<file path="config.mk">
export PLATFORM = asap7
export DESIGN_NAME = sigmoid_backward
export DESIGN_NICKNAME = d
export VERILOG_FILES = /design/src/rtl/sigmoid_pkg.sv /design/src/rtl/fxp_mul_sat.sv /design/src/rtl/sigmoid_backward.sv
export SDC_FILE = /design/constraint.sdc
export NUM_CORES = 1
export LEC_CHECK = 0
export BUFFER_PORTS_ARGS = -buffer_cell BUFx2_ASAP7_75t_R
export CAP_MARGIN = 20
export CORE_MARGIN = 1.5
export CORE_UTILIZATION = 48
export CORNER = BC
export DETAILED_ROUTE_END_ITERATION = 10
export PLACE_DENSITY = 0.72
export SKIP_CTS_REPAIR_TIMING = 1
export SLEW_MARGIN = 20
export SYNTH_ARGS = -nofsm -noshare
export SYNTH_HDL_FRONTEND = slang
export SYNTH_HIERARCHICAL = 1
export SYNTH_MINIMUM_KEEP_SIZE = 0
export SYNTH_SLANG_ARGS = --single-unit
</file>
<file path="constraint.sdc">
# times in ps, capacitances in fF
create_clock -name clock -period 970 [get_ports clock]
set_input_delay 145.5 -clock clock [delete_from_list [all_inputs] [get_ports clock]]
set_output_delay 145.5 -clock clock [all_outputs]
set_load 10 [all_outputs]
</file>
<file path="src/rtl/sigmoid_pkg.sv">
// Shared constants, FSM state type and y clamp helper for the sigmoid backward unit.
package sigmoid_pkg;

  localparam int QN = 6;
  localparam int QM = 11;
  localparam int W  = QN + QM + 1;

  // 1.0 in Q(QN).(QM)
  localparam logic signed [W-1:0] ONE  = W'(1 << QM);
  localparam logic signed [W-1:0] MAXV = {1'b0, {(W-1){1'b1}}};
  localparam logic signed [W-1:0] MINV = {1'b1, {(W-1){1'b0}}};

  typedef enum logic [1:0] {IDLE, MUL1, MUL2, OUT} state_t;

  // A sigmoid output lives in [0, 1]; anything outside is pinned to the nearest end.
  function automatic logic signed [W-1:0] clamp_y(input logic signed [W-1:0] v);
    if (v < 0)
      return '0;
    else if (v > ONE)
      return ONE;
    else
      return v;
  endfunction

endpackage

</file>
<file path="src/rtl/fxp_mul_sat.sv">
// Signed W x W fixed-point multiply, shift back by QM and saturate to W bits.
// Define SIGMOID_BWD_ROUND_EN for round-half-up; otherwise the shift truncates toward -inf.
module fxp_mul_sat
  import sigmoid_pkg::*;
(
  input  logic signed [W-1:0] a,
  input  logic signed [W-1:0] b,
  output logic signed [W-1:0] p
);

  localparam logic signed [2*W:0] MAXW = (2*W+1)'(MAXV);
  localparam logic signed [2*W:0] MINW = (2*W+1)'(MINV);

  logic signed [2*W-1:0] prod;
  logic signed [2*W:0]   biased;
  logic signed [2*W:0]   shifted;

  assign prod = a * b;

`ifdef SIGMOID_BWD_ROUND_EN
  localparam logic signed [2*W:0] RBIAS = (2*W+1)'(1 << (QM-1));
  assign biased = {prod[2*W-1], prod} + RBIAS;
`else
  assign biased = {prod[2*W-1], prod};
`endif

  assign shifted = biased >>> QM;

  // Saturate the rescaled product into the W-bit output range.
  always_comb begin
    p = shifted[W-1:0];
    if (shifted > MAXW)
      p = MAXV;
    else if (shifted < MINW)
      p = MINV;
  end

endmodule

</file>
<file path="src/rtl/sigmoid_backward.sv">
// Sigmoid backward pass: delta = grad * y * (1 - y), using one shared multiplier over two cycles.
// Rounding of both multiply stages is selected by the SIGMOID_BWD_ROUND_EN macro (see fxp_mul_sat).
module sigmoid_backward
  import sigmoid_pkg::*;
(
  input  logic                clock,
  input  logic                reset,
  input  logic                in_valid,
  output logic                in_ready,
  input  logic signed [W-1:0] y,
  input  logic signed [W-1:0] grad,
  output logic                out_valid,
  input  logic                out_ready,
  output logic signed [W-1:0] delta
);

  state_t state_reg, state_next;

  logic signed [W-1:0] y_reg, grad_reg, s_reg, delta_reg;
  logic signed [W-1:0] op_a, op_b, mul_p;

  fxp_mul_sat u_mul (
    .a (op_a),
    .b (op_b),
    .p (mul_p)
  );

  // State register; reset abandons any transaction in flight.
  always_ff @(posedge clock or negedge reset) begin
    if (!reset)
      state_reg <= IDLE;
    else
      state_reg <= state_next;
  end

  // Next state, handshake outputs and multiplier operand selection.
  always_comb begin
    state_next = state_reg;
    in_ready   = 1'b0;
    out_valid  = 1'b0;
    op_a       = '0;
    op_b       = '0;
    case (state_reg)
      IDLE: begin
        in_ready = 1'b1;
        if (in_valid)
          state_next = MUL1;
      end
      MUL1: begin
        op_a       = y_reg;
        op_b       = ONE - y_reg;
        state_next = MUL2;
      end
      MUL2: begin
        op_a       = s_reg;
        op_b       = grad_reg;
        state_next = OUT;
      end
      OUT: begin
        out_valid = 1'b1;
        if (out_ready)
          state_next = IDLE;
      end
      default: state_next = IDLE;
    endcase
  end

  // Datapath: capture inputs on handshake, then the two multiplier results.
  always_ff @(posedge clock or negedge reset) begin
    if (!reset) begin
      y_reg     <= '0;
      grad_reg  <= '0;
      s_reg     <= '0;
      delta_reg <= '0;
    end else begin
      case (state_reg)
        IDLE: if (in_valid) begin
          y_reg    <= clamp_y(y);
          grad_reg <= grad;
        end
        MUL1:    s_reg     <= mul_p;
        MUL2:    delta_reg <= mul_p;
        default: ;
      endcase
    end
  end

  assign delta = delta_reg;

endmodule

</file>
== Word level (Yosys, flattened, before mapping) ==
Index checks and enable logic that the tools add are counted.

* Bits in registers: 74
* Output and inout port bits: 20
* Word-level logic and storage cells: 30

* $add $sub $neg: 1
* Multiply operators: 1
* Order comparisons: 4
* Equal/unequal tests: 5
* Muxes and demuxes: 11
* Reduce and logical (&&, ||, !) cells: 3

{| class="wikitable"
|+ Operators with widths
! cell !! count
|-
| 18-bit 2-to-1 mux || 4
|-
| 18-bit case mux with 2 select lines || 2
|-
| 18-bit by 18-bit multiplier with 36-bit output || 1
|-
| 25-bit by 18-bit > comparator with 1-bit output (second input constant) || 1
|-
| 25-bit by 18-bit less-than comparator with 1-bit output (second input constant) || 1
|-
| 18-bit by 13-bit > comparator with 1-bit output (second input constant) || 1
|-
| 18-bit by 1-bit less-than comparator with 1-bit output (second input constant) || 1
|-
| 13-bit by 18-bit subtractor with 18-bit output (first input constant) || 1
|-
| 2-bit case mux with 4 select lines || 1
|-
| 2-bit == test (second input constant) || 2
|-
| 2-bit 2-to-1 mux || 2
|-
| 2-bit != test (second input constant) || 2
|-
| 2-bit AND reduction || 2
|-
| 2-bit by 1-bit == test with 1-bit output (second input constant) || 1
|-
| 2-bit logical NOT || 1
|-
| 1-bit 2-to-1 mux || 2
|}

== Longest topological paths before layout ==
Gate-level depths: netlist (run 1).

* Word-level depth: 6
* Depth in mapped cells: 36
* Mapped depth without buffers: 32

== By module ==
Netlist (run 1), hierarchy kept.

{| class="wikitable"
|+ By module, submodules not included
! module !! times used !! cells each !! area each (um2) !! sequential area each (um2)
|-
| fxp_mul_sat || 1 || 1671 || 176.812 || 0.000
|-
| sigmoid_backward || 1 || 333 || 49.849 || 25.777
|}

== Worst setup path before layout (run 1) ==
No wires, ideal clock.

* Path type: reg-to-reg
* Start point: register y_reg[1]
* End point: register delta_reg[10] (netlist: delta[10])
* Setup time: 14.8 ps
* Arrival: 827.7 ps
* Path slack: 127.5 ps
* Cell stages (with the launch flop): 35
* Buffers on the path: 3
* Cell sequence: DFFASRHQNx1 -> AND4x2 -> NOR2x1 -> OR3x1 -> OAI21x1 -> BUFx2 -> XNOR2x2 -> XNOR2x2 -> AND2x2 -> BUFx2 -> AO21x1 -> AO21x1 -> NAND2x1 -> INVx1 -> FAx1 -> INVx1 -> FAx1 -> INVx1 -> FAx1 -> INVx1 -> FAx1 -> XOR2x2 -> AND4x1 -> AND2x2 -> NAND2x1 -> OAI21x1 -> AO21x1 -> AO21x1 -> XOR2x2 -> AND3x1 -> AO21x2 -> BUFx3 -> AO21x2 -> AND3x1 -> AO21x1

* Longest elaborated chain between the ends: 6
* Elaborated cells between the ends (all ways): 8

{| class="wikitable"
|+ RTL lines
! what !! line !! text
|-
| start: declaration || sigmoid_backward.sv:19 || <nowiki>logic signed [W-1:0] y_reg, grad_reg, s_reg, delta_reg;</nowiki>
|-
| start signal: assignment || sigmoid_backward.sv:78 || <nowiki>y_reg <= clamp_y(y);</nowiki>
|-
| 13-bit by 18-bit subtractor with 18-bit output (*) || sigmoid_backward.sv:51 || <nowiki>op_b = ONE - y_reg;</nowiki>
|-
| 18-bit case mux with 2 select lines (*) || sigmoid_backward.sv:43 || <nowiki>case (state_reg)</nowiki>
|-
| via op_b[4] || sigmoid_backward.sv:20 || <nowiki>logic signed [W-1:0] op_a, op_b, mul_p;</nowiki>
|-
| 18-bit by 18-bit multiplier with 36-bit output (*) || fxp_mul_sat.sv:18 || <nowiki>assign prod = a * b;</nowiki>
|-
| 25-bit by 18-bit less-than comparator with 1-bit output || fxp_mul_sat.sv:34 || <nowiki>else if (shifted < MINW)</nowiki>
|-
| 18-bit 2-to-1 mux || fxp_mul_sat.sv:34 ||
|-
| 18-bit 2-to-1 mux (*) || fxp_mul_sat.sv:32 || <nowiki>if (shifted > MAXW)</nowiki>
|-
| via mul_p[10] || sigmoid_backward.sv:20 ||
|-
| end signal: assignment || sigmoid_backward.sv:82 || <nowiki>MUL2: delta_reg <= mul_p;</nowiki>
|-
| end: declaration || sigmoid_backward.sv:19 ||
|}

The timed path passes the listed nets; every way through them passes the cells marked *.
A chain may end at the register's enable or synchronous reset.

== Final worst setup path (run 1) ==
* Start point: register state_reg[0]
* End point: register delta_reg[3] (netlist: delta[3])

* Longest elaborated chain between the ends: 6
* Elaborated cells between the ends (all ways): 9

{| class="wikitable"
|+ RTL lines
! what !! line !! text
|-
| start: declaration || sigmoid_backward.sv:17 || <nowiki>state_t state_reg, state_next;</nowiki>
|-
| start signal: assignment || sigmoid_backward.sv:33 || <nowiki>state_reg <= state_next;</nowiki>
|-
| 2-bit == test or 2-bit by 1-bit == test with 1-bit output (tied branches) || sigmoid_backward.sv:43 ||
|-
| 18-bit case mux with 2 select lines (*) || sigmoid_backward.sv:43 ||
|-
| via op_b[12] || sigmoid_backward.sv:20 ||
|-
| 18-bit by 18-bit multiplier with 36-bit output (*) || fxp_mul_sat.sv:18 ||
|-
| 25-bit by 18-bit less-than comparator with 1-bit output || fxp_mul_sat.sv:34 ||
|-
| 18-bit 2-to-1 mux || fxp_mul_sat.sv:34 ||
|-
| 18-bit 2-to-1 mux (*) || fxp_mul_sat.sv:32 ||
|-
| via mul_p[3] || sigmoid_backward.sv:20 ||
|}

Marks and branches as above.

==> metrics.txt, run 1 <==
# TYPE chip_impl_metric gauge
chip_impl_metric{name="rows",unit=""} 80
chip_impl_metric{name="avgViaCountPerCell",unit=""} 6.86
chip_impl_metric{name="floorplan.io_pins",unit=""} 60
chip_impl_metric{name="fin_worst_hold_slack",unit="ps"} 48.1
chip_impl_metric{name="clk_path_buf_depth",unit=""} 2
chip_impl_metric{name="flow.area_growth_from_synthesis",unit="%"} 3.43
chip_impl_metric{name="place.detailed.hpwl",unit="um"} 3940
chip_impl_metric{name="grt.overflow.total",unit=""} 0
chip_impl_metric{name="synth.yosys.seq_area_share",unit="%"} 11.4
chip_impl_metric{name="timing.final.max_slew_violations",unit=""} 0
chip_impl_info{name="grt_setup_unrepaired",value="no"} 1
chip_impl_metric{name="die_outline_area",unit="um2"} 612
chip_impl_metric{name="remaining_drc_errors",unit=""} 0
chip_impl_metric{name="drt-wirelength-per-cell",unit="um"} 2.12
chip_impl_info{name="clock_tree_from_tritoncts",value="built"} 1
chip_impl_metric{name="drv_cap",unit=""} 0
chip_impl_metric{name="place.gp.congestion",unit=""} 0.607
chip_impl_info{name="worst_setup_path_start_kind",value="flop"} 1
chip_impl_metric{name="buffer_ports.inserted",unit=""} 59
chip_impl_metric{name="htree_num_levels",unit=""} 3
chip_impl_metric{name="layout.nets",unit=""} 2387
chip_impl_info{name="path_common_cell",value="FAx1_ASAP7_75t_R"} 1
chip_impl_metric{name="stdcell_count",unit=""} 2220
chip_impl_info{name="cts_root_buffer",value="BUFx8_ASAP7_75t_R"} 1
chip_impl_info{name="crit_type",value="reg2reg"} 1
chip_impl_metric{name="power.static_leakage",unit="uW"} 0.172
chip_impl_metric{name="postRouteWirelength",unit="um"} 4720
chip_impl_metric{name="clock_sinks",unit=""} 68
chip_impl_metric{name="start_util",unit="%"} 48.3
chip_impl_info{name="yosys_most_used_dff",value="DFFASRHQNx1_ASAP7_75t_R"} 1
chip_impl_metric{name="async_set_reset_flop_share_out_of_synthesis",unit="%"} 100
chip_impl_metric{name="synth.distinct_cells",unit=""} 39
chip_impl_metric{name="synth.cell_area",unit="um2"} 227
chip_impl_info{name="most-common-layout-cells",value="487 x INVx1_ASAP7_75t_R, 308 x AND2x2_ASAP7_75t_R, 292 x FAx1_ASAP7_75t_R"} 1
chip_impl_metric{name="tns",unit="ps"} 0
chip_impl_info{name="setup.worst_path.end_class",value="flop"} 1
chip_impl_metric{name="report.power.total",unit="uW"} 2840
chip_impl_metric{name="fillers",unit=""} 2404
chip_impl_metric{name="critical-path-max-stage-delay",unit="ps"} 60
chip_impl_info{name="cell_at_the_slowest_stage_of_the_critical_path",value="DFFASRHQNx1_ASAP7_75t_R"} 1
chip_impl_metric{name="global_route.usage.m4",unit="%"} 1.41
chip_impl_metric{name="area_of_the_placeable_core",unit="um2"} 469
chip_impl_metric{name="antenna_cells",unit=""} 0
chip_impl_info{name="grt_busiest_layer",value="M3"} 1
chip_impl_metric{name="hold_violations",unit=""} 0
chip_impl_metric{name="power.ir.vdd_worst",unit="mV"} 5.72
chip_impl_metric{name="power_density",unit="nW/um2"} 12100
chip_impl_metric{name="synthesis.area_per_instance",unit="um2"} 0.113
chip_impl_metric{name="cts-buffers-inserted",unit=""} 9
chip_impl_metric{name="timing.final.crit_share",unit="%"} 96.7
chip_impl_info{name="status",value="completed"} 1
chip_impl_metric{name="gr_util_all_layers",unit="%"} 9.50
chip_impl_metric{name="first_iter_violations",unit=""} 303
chip_impl_metric{name="postRouteAntennaNets",unit=""} 0
chip_impl_metric{name="first_global_vias",unit=""} 15215
chip_impl_metric{name="max-slew-margin-rel",unit="%"} 26.3
chip_impl_metric{name="layout-drive-gt1-share",unit="%"} 34.2
chip_impl_metric{name="maxClockFrequency",unit="MHz"} 1070
chip_impl_metric{name="drt_first_pass_iters",unit=""} 4
chip_impl_metric{name="grt_start_max_net_pins",unit=""} 69
chip_impl_metric{name="crit_arrival",unit="ps"} 965
chip_impl_metric{name="setup-violations-final",unit=""} 0
chip_impl_metric{name="dr_total_vias",unit=""} 15237
chip_impl_metric{name="worst_skew_pair.late_latency",unit="ps"} 42
chip_impl_metric{name="fraction_of_the_core_area_covered_by_cells_at_the_end_of_the_flow",unit="%"} 50.0
chip_impl_metric{name="post-route-min-period",unit="ps"} 938
chip_impl_metric{name="crit_path_max_fanout",unit=""} 21
chip_impl_metric{name="place_inst",unit=""} 2204
chip_impl_metric{name="worstRegToRegCells",unit=""} 29
chip_impl_info{name="hold_path_class",value="reg2reg"} 1
chip_impl_metric{name="clkSlewWorstSetupHoldPaths",unit="ps"} 16
chip_impl_info{name="final_common_cell",value="INVx1_ASAP7_75t_R"} 1
chip_impl_metric{name="clock_skews",unit="ps"} 3.55
chip_impl_metric{name="max_slew.worst_pin.slew",unit="ps"} 236
chip_impl_metric{name="min_delay_path_depth",unit=""} 2
chip_impl_metric{name="die_width",unit="um"} 24.7
chip_impl_metric{name="synthCells",unit=""} 2004
chip_impl_metric{name="grt.m2_usage",unit="%"} 20.5
chip_impl_metric{name="gr-usage-m3",unit="%"} 22.2
chip_impl_metric{name="fp.dieH",unit="um"} 24.7
chip_impl_metric{name="synth-seq-cells",unit=""} 68
chip_impl_metric{name="grt_pass1_wl",unit="um"} 7680
chip_impl_metric{name="critPathRequiredTime",unit="ps"} 997
chip_impl_metric{name="synth.yosys.warnings",unit=""} 33
[per-stage QoR]
| step | worst slack, ps | area, um2 |
|---|---|---|
| 2_1_floorplan | 127 | 230 |
| 3_3_place_gp | 60.6 | 232 |
| 5_1_grt | 3.38 | 234 |
| 4_1_cts | 43.3 | 234 |
| 3_5_place_dp | 48.6 | 232 |
| 6_report | 32.4 | 234 |
[final timing paths]
check	from	to	slack [ps]
max in group asynchronous	reset	delta[17]	772
hold reg to reg	delta[17]	delta[17]	48
setup / recovery	state_reg[0]	delta[3]	32
min in group asynchronous	reset	grad_reg[11]	141
hold / removal	delta[17]	delta[17]	48
setup reg to reg	state_reg[0]	delta[3]	32
[cell type report]
cell class	count	area (um2)	share of cell area, %
Multi-Input combinational cell	1339	171	72.9
Sequential cell	68	25.8	11.0
Inverter	488	21.4	9.11
Timing Repair Buffer	81	6.28	2.68
Tap cell	160	4.67	1.99
Tie cell	68	2.97	1.27
Clock buffer	10	1.81	0.771
Clock inverter	6	0.554	0.236
[synth_stat cells, types with 8 or more instances]
cell type                  n  area share, %
BUFx6f_ASAP7_75t_R         8           0.51
AND5x1_ASAP7_75t_R         8           0.41
OAI22x1_ASAP7_75t_R       22            1.4
OAI21x1_ASAP7_75t_R       25            1.3
AO21x2_ASAP7_75t_R        12           0.54
AND3x1_ASAP7_75t_R        60            2.3
OA21x2_ASAP7_75t_R        24            1.1
FAx1_ASAP7_75t_R         292             26
OR2x2_ASAP7_75t_R         30            1.2
AND2x2_ASAP7_75t_R       308             12
XOR2x2_ASAP7_75t_R        72            5.1
MAJx2_ASAP7_75t_R         53            3.1
AND4x1_ASAP7_75t_R        12           0.54
AOI21x1_ASAP7_75t_R        9           0.46
BUFx2_ASAP7_75t_R         95            3.1
INVx1_ASAP7_75t_R        487            9.4
OR3x1_ASAP7_75t_R         13           0.50
XNOR2x2_ASAP7_75t_R       92            6.5
AO21x1_ASAP7_75t_R       100            3.9
NAND2x1_ASAP7_75t_R       72            2.8
DFFASRHQNx1_ASAP7_75t_R   68             11
NOR2x1_ASAP7_75t_R       103            4.0
[kinds of logic (layout without fill, tap and decap cells)]
group / count (synthesis) / count (layout) / share of synthesized area, %
buf+inv: 596 / 585 / 13.2
simple gates: 616 / 616 / 24.2
flops: 68 / 68 / 11.4
fa+ha+maj: 345 / 345 / 29.4
other cells: 1 / 68 / 0.0193
xor+xnor: 169 / 169 / 12.0
compound gates: 209 / 209 / 9.84
[critical path: cells and delay by family (launching register included)]
kind,cells,cell delay [ps]
buffers and inverters,5,86
adders and majority gates,8,300
AOI/OAI and AO/OA,7,168
DFF,1,60
xor gates and xnor gates,2,65
and+or+nand+nor,7,213
[layer usage]
metal / up-vias / routed length (um)
M2: 8907 / 1500
M1: 5304 / -
M7: - / 0
M4: 96 / 418
M3: 930 / 2680
M6: 0 / 0
M5: 0 / 114
[power by group]
part	switching, uW	internal, uW
Combinational	1450	1070
Sequential	42.3	176
Clock	46.8	53.0
No activity file was read; power rests on OpenSTA's default activity.
==> inputs of run 2 (changes only) <==
--- a/config.mk
+++ b/config.mk
@@ -9,8 +9,8 @@
 export CAP_MARGIN = 20
 export CORE_MARGIN = 1.5
-export CORE_UTILIZATION = 48
+export CORE_UTILIZATION = 55
 export CORNER = BC
 export DETAILED_ROUTE_END_ITERATION = 10
-export PLACE_DENSITY = 0.72
+export PLACE_DENSITY = 0.79
 export SKIP_CTS_REPAIR_TIMING = 1
 export SLEW_MARGIN = 20
==> constraint.sdc (replaced) <==
# times in ps, capacitances in fF
create_clock -name clock -period 970 [get_ports clock]
set_input_delay 194 -clock clock [delete_from_list [all_inputs] [get_ports clock]]
set_output_delay 194 -clock clock [all_outputs]
set_load 10 [all_outputs]
==> metrics.txt, run 2 (synthesis gave the netlist of run 1 again) <==
# TYPE chip_impl_metric gauge
chip_impl_metric{name="critical-path-max-stage-delay",unit="ps"} 99
chip_impl_metric{name="min_delay_path_depth",unit=""} 2
chip_impl_info{name="timing.hold.worst.start",value="delta[0]"} 1
chip_impl_metric{name="drv_cap",unit=""} 0
chip_impl_metric{name="m3_wirelength",unit="um"} 2540
chip_impl_metric{name="remaining_drc_errors",unit=""} 0
chip_impl_info{name="hold_path_class",value="reg2reg"} 1
chip_impl_metric{name="regToRegSetupSlack",unit="ps"} 51
chip_impl_metric{name="rows",unit=""} 74
chip_impl_metric{name="worst_skew_pair.late_latency",unit="ps"} 49
chip_impl_metric{name="buffer_ports.inserted",unit=""} 59
chip_impl_metric{name="crit_arrival",unit="ps"} 953
chip_impl_metric{name="power.static_leakage",unit="uW"} 0.171
chip_impl_metric{name="grt_start_max_net_pins",unit=""} 69
chip_impl_metric{name="htree_num_levels",unit=""} 3
chip_impl_metric{name="grt_pass1_wl",unit="um"} 7450
chip_impl_metric{name="first_iter_violations",unit=""} 303
chip_impl_metric{name="place.detailed.hpwl",unit="um"} 3810
chip_impl_metric{name="layout-drive-gt1-share",unit="%"} 34.3
chip_impl_metric{name="fraction_of_the_core_area_covered_by_cells_at_the_end_of_the_flow",unit="%"} 57.8
chip_impl_metric{name="clkSlewWorstSetupHoldPaths",unit="ps"} 19
chip_impl_info{name="clock_tree_from_tritoncts",value="built"} 1
chip_impl_info{name="cell_at_the_slowest_stage_of_the_critical_path",value="FAx1_ASAP7_75t_R"} 1
chip_impl_info{name="crit_type",value="reg2reg"} 1
chip_impl_metric{name="maxClockFrequency",unit="MHz"} 1090
chip_impl_metric{name="internal_power",unit="uW"} 1280
chip_impl_metric{name="p_comb_share",unit="%"} 89.5
chip_impl_metric{name="layout.nets",unit=""} 2389
chip_impl_metric{name="area_of_the_placeable_core",unit="um2"} 405
chip_impl_info{name="cts_root_buffer",value="BUFx4_ASAP7_75t_R"} 1
chip_impl_info{name="worst_hold_path.endpoint",value="delta[0]"} 1
chip_impl_metric{name="worstRegToRegCells",unit=""} 27
chip_impl_metric{name="power.ir.vdd_worst",unit="mV"} 4.63
chip_impl_metric{name="crit_path_max_fanout",unit=""} 23
chip_impl_metric{name="drt-wirelength-per-cell",unit="um"} 2.05
chip_impl_info{name="r2r-start",value="state_reg[1]"} 1
chip_impl_metric{name="post-route-min-period",unit="ps"} 919
chip_impl_info{name="path_common_cell",value="INVx1_ASAP7_75t_R"} 1
chip_impl_info{name="final_common_cell",value="INVx1_ASAP7_75t_R"} 1
chip_impl_metric{name="drt_first_pass_iters",unit=""} 4
chip_impl_metric{name="critPathRequiredTime",unit="ps"} 1005
chip_impl_metric{name="tns",unit="ps"} 0
chip_impl_metric{name="postRouteAntennaNets",unit=""} 0
chip_impl_metric{name="cts-buffers-inserted",unit=""} 9
chip_impl_metric{name="max-slew-margin-rel",unit="%"} 36.8
chip_impl_metric{name="gr_util_all_layers",unit="%"} 10.5
chip_impl_metric{name="worstPathBufferInverterCount",unit=""} 6
chip_impl_metric{name="max_slew.worst_pin.slew",unit="ps"} 202
chip_impl_metric{name="hold_violations",unit=""} 0
chip_impl_info{name="grt_setup_unrepaired",value="no"} 1
chip_impl_metric{name="clock_sinks",unit=""} 68
chip_impl_metric{name="p_seq_share",unit="%"} 7.7
chip_impl_metric{name="floorplan.io_pins",unit=""} 60
chip_impl_metric{name="switching_power_summed_over_all_nets",unit="uW"} 1530
chip_impl_metric{name="postRouteWirelength",unit="um"} 4530
chip_impl_info{name="setup.worst_path.end_class",value="flop"} 1
chip_impl_metric{name="first_global_vias",unit=""} 15212
chip_impl_metric{name="dr_total_vias",unit=""} 15335
chip_impl_metric{name="flow.area_growth_from_synthesis",unit="%"} 3.09
chip_impl_info{name="status",value="completed"} 1
chip_impl_metric{name="avgViaCountPerCell",unit=""} 6.94
chip_impl_metric{name="antenna_cells",unit=""} 0
chip_impl_metric{name="drt-m2-wl",unit="um"} 1360
chip_impl_metric{name="wl_m4",unit="um"} 486
chip_impl_metric{name="timing.final.crit_share",unit="%"} 94.7
chip_impl_metric{name="setup-violations-final",unit=""} 0
chip_impl_metric{name="grt.overflow.total",unit=""} 0
chip_impl_metric{name="fp.dieH",unit="um"} 23.3
chip_impl_metric{name="pwr-share-clk",unit="%"} 2.8
chip_impl_metric{name="start_util",unit="%"} 56.0
chip_impl_info{name="worstReg2RegEnd",value="delta[3]"} 1
chip_impl_info{name="worst_setup_path_start_kind",value="flop"} 1
chip_impl_info{name="most-common-layout-cells",value="487 x INVx1_ASAP7_75t_R, 308 x AND2x2_ASAP7_75t_R, 292 x FAx1_ASAP7_75t_R"} 1
chip_impl_metric{name="power_switching_share",unit="%"} 54.4
chip_impl_metric{name="place.gp.congestion",unit=""} 0.611
chip_impl_info{name="timing.critical_path.max_delay_family",value="simple AND/OR/NAND/NOR gates"} 1
chip_impl_metric{name="die_width",unit="um"} 23.3
chip_impl_metric{name="die_outline_area",unit="um2"} 543
chip_impl_metric{name="clock_skews",unit="ps"} 3.98
chip_impl_metric{name="timing.final.max_slew_violations",unit=""} 0
chip_impl_metric{name="power_density",unit="nW/um2"} 12000
chip_impl_metric{name="clk_path_buf_depth",unit=""} 2
==> run 2: cell type report <==
type,instances,area [um2]
clock inverter,6,0.554
inverter,488,21.4
timing repair buffer,83,6.52
tie,68,2.97
sequential,68,25.8
multi-input combinational,1339,171
fill,2097,171
clock buffer,10,1.15
tap,148,4.32
==> run 2: per-layer routing <==
layer / part of all wire, % / vias to the layer above / GRT usage, %
M1: - / 5305 / -
M2: 30 / 8816 / 22.3
M3: 56 / 1090 / 24.3
M4: 11 / 124 / 1.76
M5: 3.0 / 0 / 1.86
M6: 0 / 0 / 0
M7: 0 / - / 0
==> run 2: worst reg2reg max path, stage by stage (launching register included) <==
cell and delay (ps):
DFFASRHQNx1_ASAP7_75t_R 63, INVx1_ASAP7_75t_R 21, NAND2x2_ASAP7_75t_R 50, NOR2x1_ASAP7_75t_R 53, BUFx3_ASAP7_75t_R 36, AND2x2_ASAP7_75t_R 39, AO21x1_ASAP7_75t_R 23, AO21x1_ASAP7_75t_R 16
NAND2x1_ASAP7_75t_R 15, INVx1_ASAP7_75t_R 43, FAx1_ASAP7_75t_R 62, INVx1_ASAP7_75t_R 15, FAx1_ASAP7_75t_R 36, INVx1_ASAP7_75t_R 17, FAx1_ASAP7_75t_R 32, INVx1_ASAP7_75t_R 13
FAx1_ASAP7_75t_R 99, XOR2x2_ASAP7_75t_R 49, AND4x1_ASAP7_75t_R 30, AND3x1_ASAP7_75t_R 22, AND3x1_ASAP7_75t_R 22, OA211x2_ASAP7_75t_R 21, OA221x2_ASAP7_75t_R 17, AND4x1_ASAP7_75t_R 21
AO21x2_ASAP7_75t_R 33, AO21x1_ASAP7_75t_R 26, AND3x1_ASAP7_75t_R 20, AO21x1_ASAP7_75t_R 13
==> run 2: worst max-delay path by stage <==
| stage | startpoint | end | cells past startpoint |
|---|---|---|---|
| 3_5_place_dp | state_reg[1] | delta[16] | 27 |
| 2_1_floorplan | y_reg[1] | delta[10] | 34 |
| 4_1_cts | state_reg[1] | delta[16] | 27 |
| 3_3_place_gp | state_reg[1] | delta[16] | 27 |
| 5_1_grt | state_reg[0] | delta[7] | 30 |
| 6_report | state_reg[1] | delta[3] | 27 |
==> run 2: power by group through the flow <==
stage               Clock, uW  Sequential [uW]  Combinational [uW]
floorplan                   0              207                2330
global placement            0              219                2480
detailed placement          0              218                2510
CTS                      78.6              216                2510
global route             81.8              219                2620
finish                   78.3              217                2510
==> run 2: per-stage QoR <==
step / power, uW / cells / setup WS (ps) / hold WS (ps) / instance area (um2)
after floorplan: 2540 / 2071 / 127 / 48.8 / 230
final: 2810 / 2210 / 51.4 / 48.2 / 234
after global placement: 2700 / 2194 / 77.5 / 47.7 / 232
after global routing: 2920 / 2210 / 17.5 / 49.6 / 234
after detailed placement: 2720 / 2194 / 66.2 / 48.0 / 232
after CTS: 2810 / 2210 / 59.8 / 48.4 / 234
==> inputs of run 3 (changes only) <==
- MAX_ROUTING_LAYER: unset -> M5
==> metrics.txt, run 3 (synthesis gave the netlist of run 1 again) <==
# TYPE chip_impl_metric gauge
chip_impl_metric{name="worst_skew_pair.late_latency",unit="ps"} 48
chip_impl_metric{name="grt_pass1_wl",unit="um"} 7410
chip_impl_metric{name="remaining_drc_errors",unit=""} 0
chip_impl_metric{name="die_width",unit="um"} 23.3
chip_impl_metric{name="place.gp.congestion",unit=""} 0.684
chip_impl_metric{name="tns",unit="ps"} 0
chip_impl_metric{name="avgViaCountPerCell",unit=""} 6.87
chip_impl_metric{name="clkSlewWorstSetupHoldPaths",unit="ps"} 19
chip_impl_info{name="hold_path_class",value="reg2reg"} 1
chip_impl_info{name="most-common-layout-cells",value="487 x INVx1_ASAP7_75t_R, 308 x AND2x2_ASAP7_75t_R, 292 x FAx1_ASAP7_75t_R"} 1
chip_impl_metric{name="grt_start_max_net_pins",unit=""} 69
chip_impl_metric{name="timing.final.crit_share",unit="%"} 96.1
chip_impl_metric{name="drt-wirelength-per-cell",unit="um"} 2.04
chip_impl_metric{name="power_density",unit="nW/um2"} 12000
chip_impl_info{name="final_common_cell",value="INVx1_ASAP7_75t_R"} 1
chip_impl_metric{name="wl_m4",unit="um"} 451
chip_impl_metric{name="post-route-min-period",unit="ps"} 932
chip_impl_metric{name="fp.dieH",unit="um"} 23.3
chip_impl_metric{name="max_slew.worst_pin.slew",unit="ps"} 192
chip_impl_info{name="cell_at_the_slowest_stage_of_the_critical_path",value="FAx1_ASAP7_75t_R"} 1
chip_impl_metric{name="gr_util_all_layers",unit="%"} 13.6
chip_impl_metric{name="clock_sinks",unit=""} 68
chip_impl_metric{name="crit_arrival",unit="ps"} 967
chip_impl_metric{name="critPathRequiredTime",unit="ps"} 1004
chip_impl_metric{name="dr_total_vias",unit=""} 15161
chip_impl_metric{name="layout.area.seq",unit="um2"} 25.8
chip_impl_info{name="grt_setup_unrepaired",value="no"} 1
chip_impl_metric{name="fillers",unit=""} 2079
chip_impl_metric{name="start_util",unit="%"} 56.0
chip_impl_metric{name="place.detailed.hpwl",unit="um"} 3770
chip_impl_metric{name="cts-buffers-inserted",unit=""} 9
chip_impl_metric{name="setup-violations-final",unit=""} 0
chip_impl_metric{name="first_global_vias",unit=""} 15465
chip_impl_metric{name="buffer_ports.inserted",unit=""} 59
chip_impl_metric{name="rows",unit=""} 74
chip_impl_metric{name="area_of_the_multi_input_gates",unit="um2"} 171
chip_impl_metric{name="timing.final.max_slew_violations",unit=""} 0
chip_impl_metric{name="die_outline_area",unit="um2"} 543
chip_impl_info{name="setup.worst_path.end_class",value="flop"} 1
chip_impl_metric{name="clk_path_buf_depth",unit=""} 2
chip_impl_metric{name="max-slew-margin-rel",unit="%"} 39.9
chip_impl_metric{name="area_of_the_placeable_core",unit="um2"} 405
chip_impl_metric{name="power.ir.vdd_worst",unit="mV"} 5.24
chip_impl_metric{name="power.static_leakage",unit="uW"} 0.171
chip_impl_metric{name="flow.area_growth_from_synthesis",unit="%"} 3.02
chip_impl_metric{name="drv_cap",unit=""} 0
chip_impl_metric{name="drt-m2-wl",unit="um"} 1380
chip_impl_metric{name="layout.nets",unit=""} 2387
chip_impl_metric{name="hold_violations",unit=""} 0
chip_impl_metric{name="floorplan.io_pins",unit=""} 60
chip_impl_metric{name="critical-path-max-stage-delay",unit="ps"} 100
chip_impl_metric{name="postRouteWirelength",unit="um"} 4510
chip_impl_info{name="worst_setup_path_start_kind",value="flop"} 1
chip_impl_metric{name="first_iter_violations",unit=""} 324
chip_impl_info{name="path_common_cell",value="INVx1_ASAP7_75t_R"} 1
chip_impl_metric{name="grt.overflow.total",unit=""} 0
chip_impl_metric{name="fraction_of_the_core_area_covered_by_cells_at_the_end_of_the_flow",unit="%"} 57.7
chip_impl_metric{name="maxClockFrequency",unit="MHz"} 1070
chip_impl_info{name="status",value="completed"} 1
chip_impl_info{name="crit_type",value="reg2reg"} 1
chip_impl_info{name="clock_tree_from_tritoncts",value="built"} 1
chip_impl_info{name="cts_root_buffer",value="BUFx4_ASAP7_75t_R"} 1
chip_impl_metric{name="layout-drive-gt1-share",unit="%"} 34.2
chip_impl_metric{name="clock_skews",unit="ps"} 3.79
chip_impl_metric{name="antenna_cells",unit=""} 0
chip_impl_metric{name="m3_wirelength",unit="um"} 2520
chip_impl_metric{name="crit_path_max_fanout",unit=""} 28
chip_impl_metric{name="htree_num_levels",unit=""} 3
chip_impl_metric{name="postRouteAntennaNets",unit=""} 0
chip_impl_metric{name="drt_first_pass_iters",unit=""} 4
## run 3: cell count changes in the layout (fill, tap and decap cells not counted)
cell               previous run  this run
BUFx8_ASAP7_75t_R             0         1
INVx4_ASAP7_75t_R             2         1
INVx5_ASAP7_75t_R             3         1
BUFx3_ASAP7_75t_R            22        20
INVx3_ASAP7_75t_R             1         3
## run 3: worst max-delay path: cells and delay by family (launching register included)
kind,cells,cell delay (ps)
flip-flops,1,63
buffers and inverters,6,142
adder cells (fa/ha/maj),4,220
AO/OA/AOI/OAI,7,141
XOR/XNOR,1,48
AND/OR/NAND/NOR,9,278
## run 3: metrics by stage
| step | worst slack, ps | power (uW) | hold WS [ps] | instances | instance area (um2) |
|---|---|---|---|---|---|
| CTS | 50.2 | 2810 | 48.1 | 2208 | 234 |
| global route | 12.3 | 2920 | 49.7 | 2208 | 234 |
| finish | 37.7 | 2810 | 48.0 | 2208 | 234 |
| floorplan | 127 | 2540 | 48.8 | 2071 | 230 |
| global placement | 59.7 | 2700 | 47.7 | 2192 | 232 |
| detailed placement | 55.8 | 2720 | 47.4 | 2192 | 232 |
## run 3: final timing paths
kind,start,end,slack (ps),depth (start not counted)
setup / recovery,state_reg[1],delta[1],38,27
min in group asynchronous,reset,delta[13],170,2
max in group asynchronous,reset,grad_reg[10],742,2
hold reg to reg,delta[7],delta[7],48,2
hold / removal,delta[7],delta[7],48,2
setup reg to reg,state_reg[1],delta[1],38,27
## run 3: routing by layer
| metal | GRT usage (%) | vias up | part of all wire (%) |
|---|---|---|---|
| M6 | - | 0 | 0 |
| M7 | - | - | 0 |
| M1 | - | 5302 | - |
| M3 | 23.9 | 1024 | 56 |
| M5 | 2.34 | 0 | 3.6 |
| M2 | 22.2 | 8704 | 31 |
| M4 | 1.94 | 131 | 10 |
## run 3: layout make-up
| type | instances | area share [%] |
|---|---|---|
| Clock buffer | 11 | 0.568 |
| Inverter | 488 | 9.15 |
| Sequential cell | 68 | 11.0 |
| Tie cell | 68 | 1.27 |
| Multi-Input combinational cell | 1339 | 73.2 |
| Tap cell | 148 | 1.85 |
| Clock inverter | 5 | 0.175 |
| Timing Repair Buffer | 81 | 2.72 |
## run 3: power breakdown
| part | leakage, uW | switching [uW] | total (uW) | internal (uW) |
|---|---|---|---|---|
| clock | 0.00136 | 42.3 | 79.0 | 36.7 |
| combinational | 0.162 | 1440 | 2520 | 1070 |
| sequential | 0.00777 | 42.2 | 217 | 175 |
| total | 0.171 | 1530 | 2810 | 1290 |
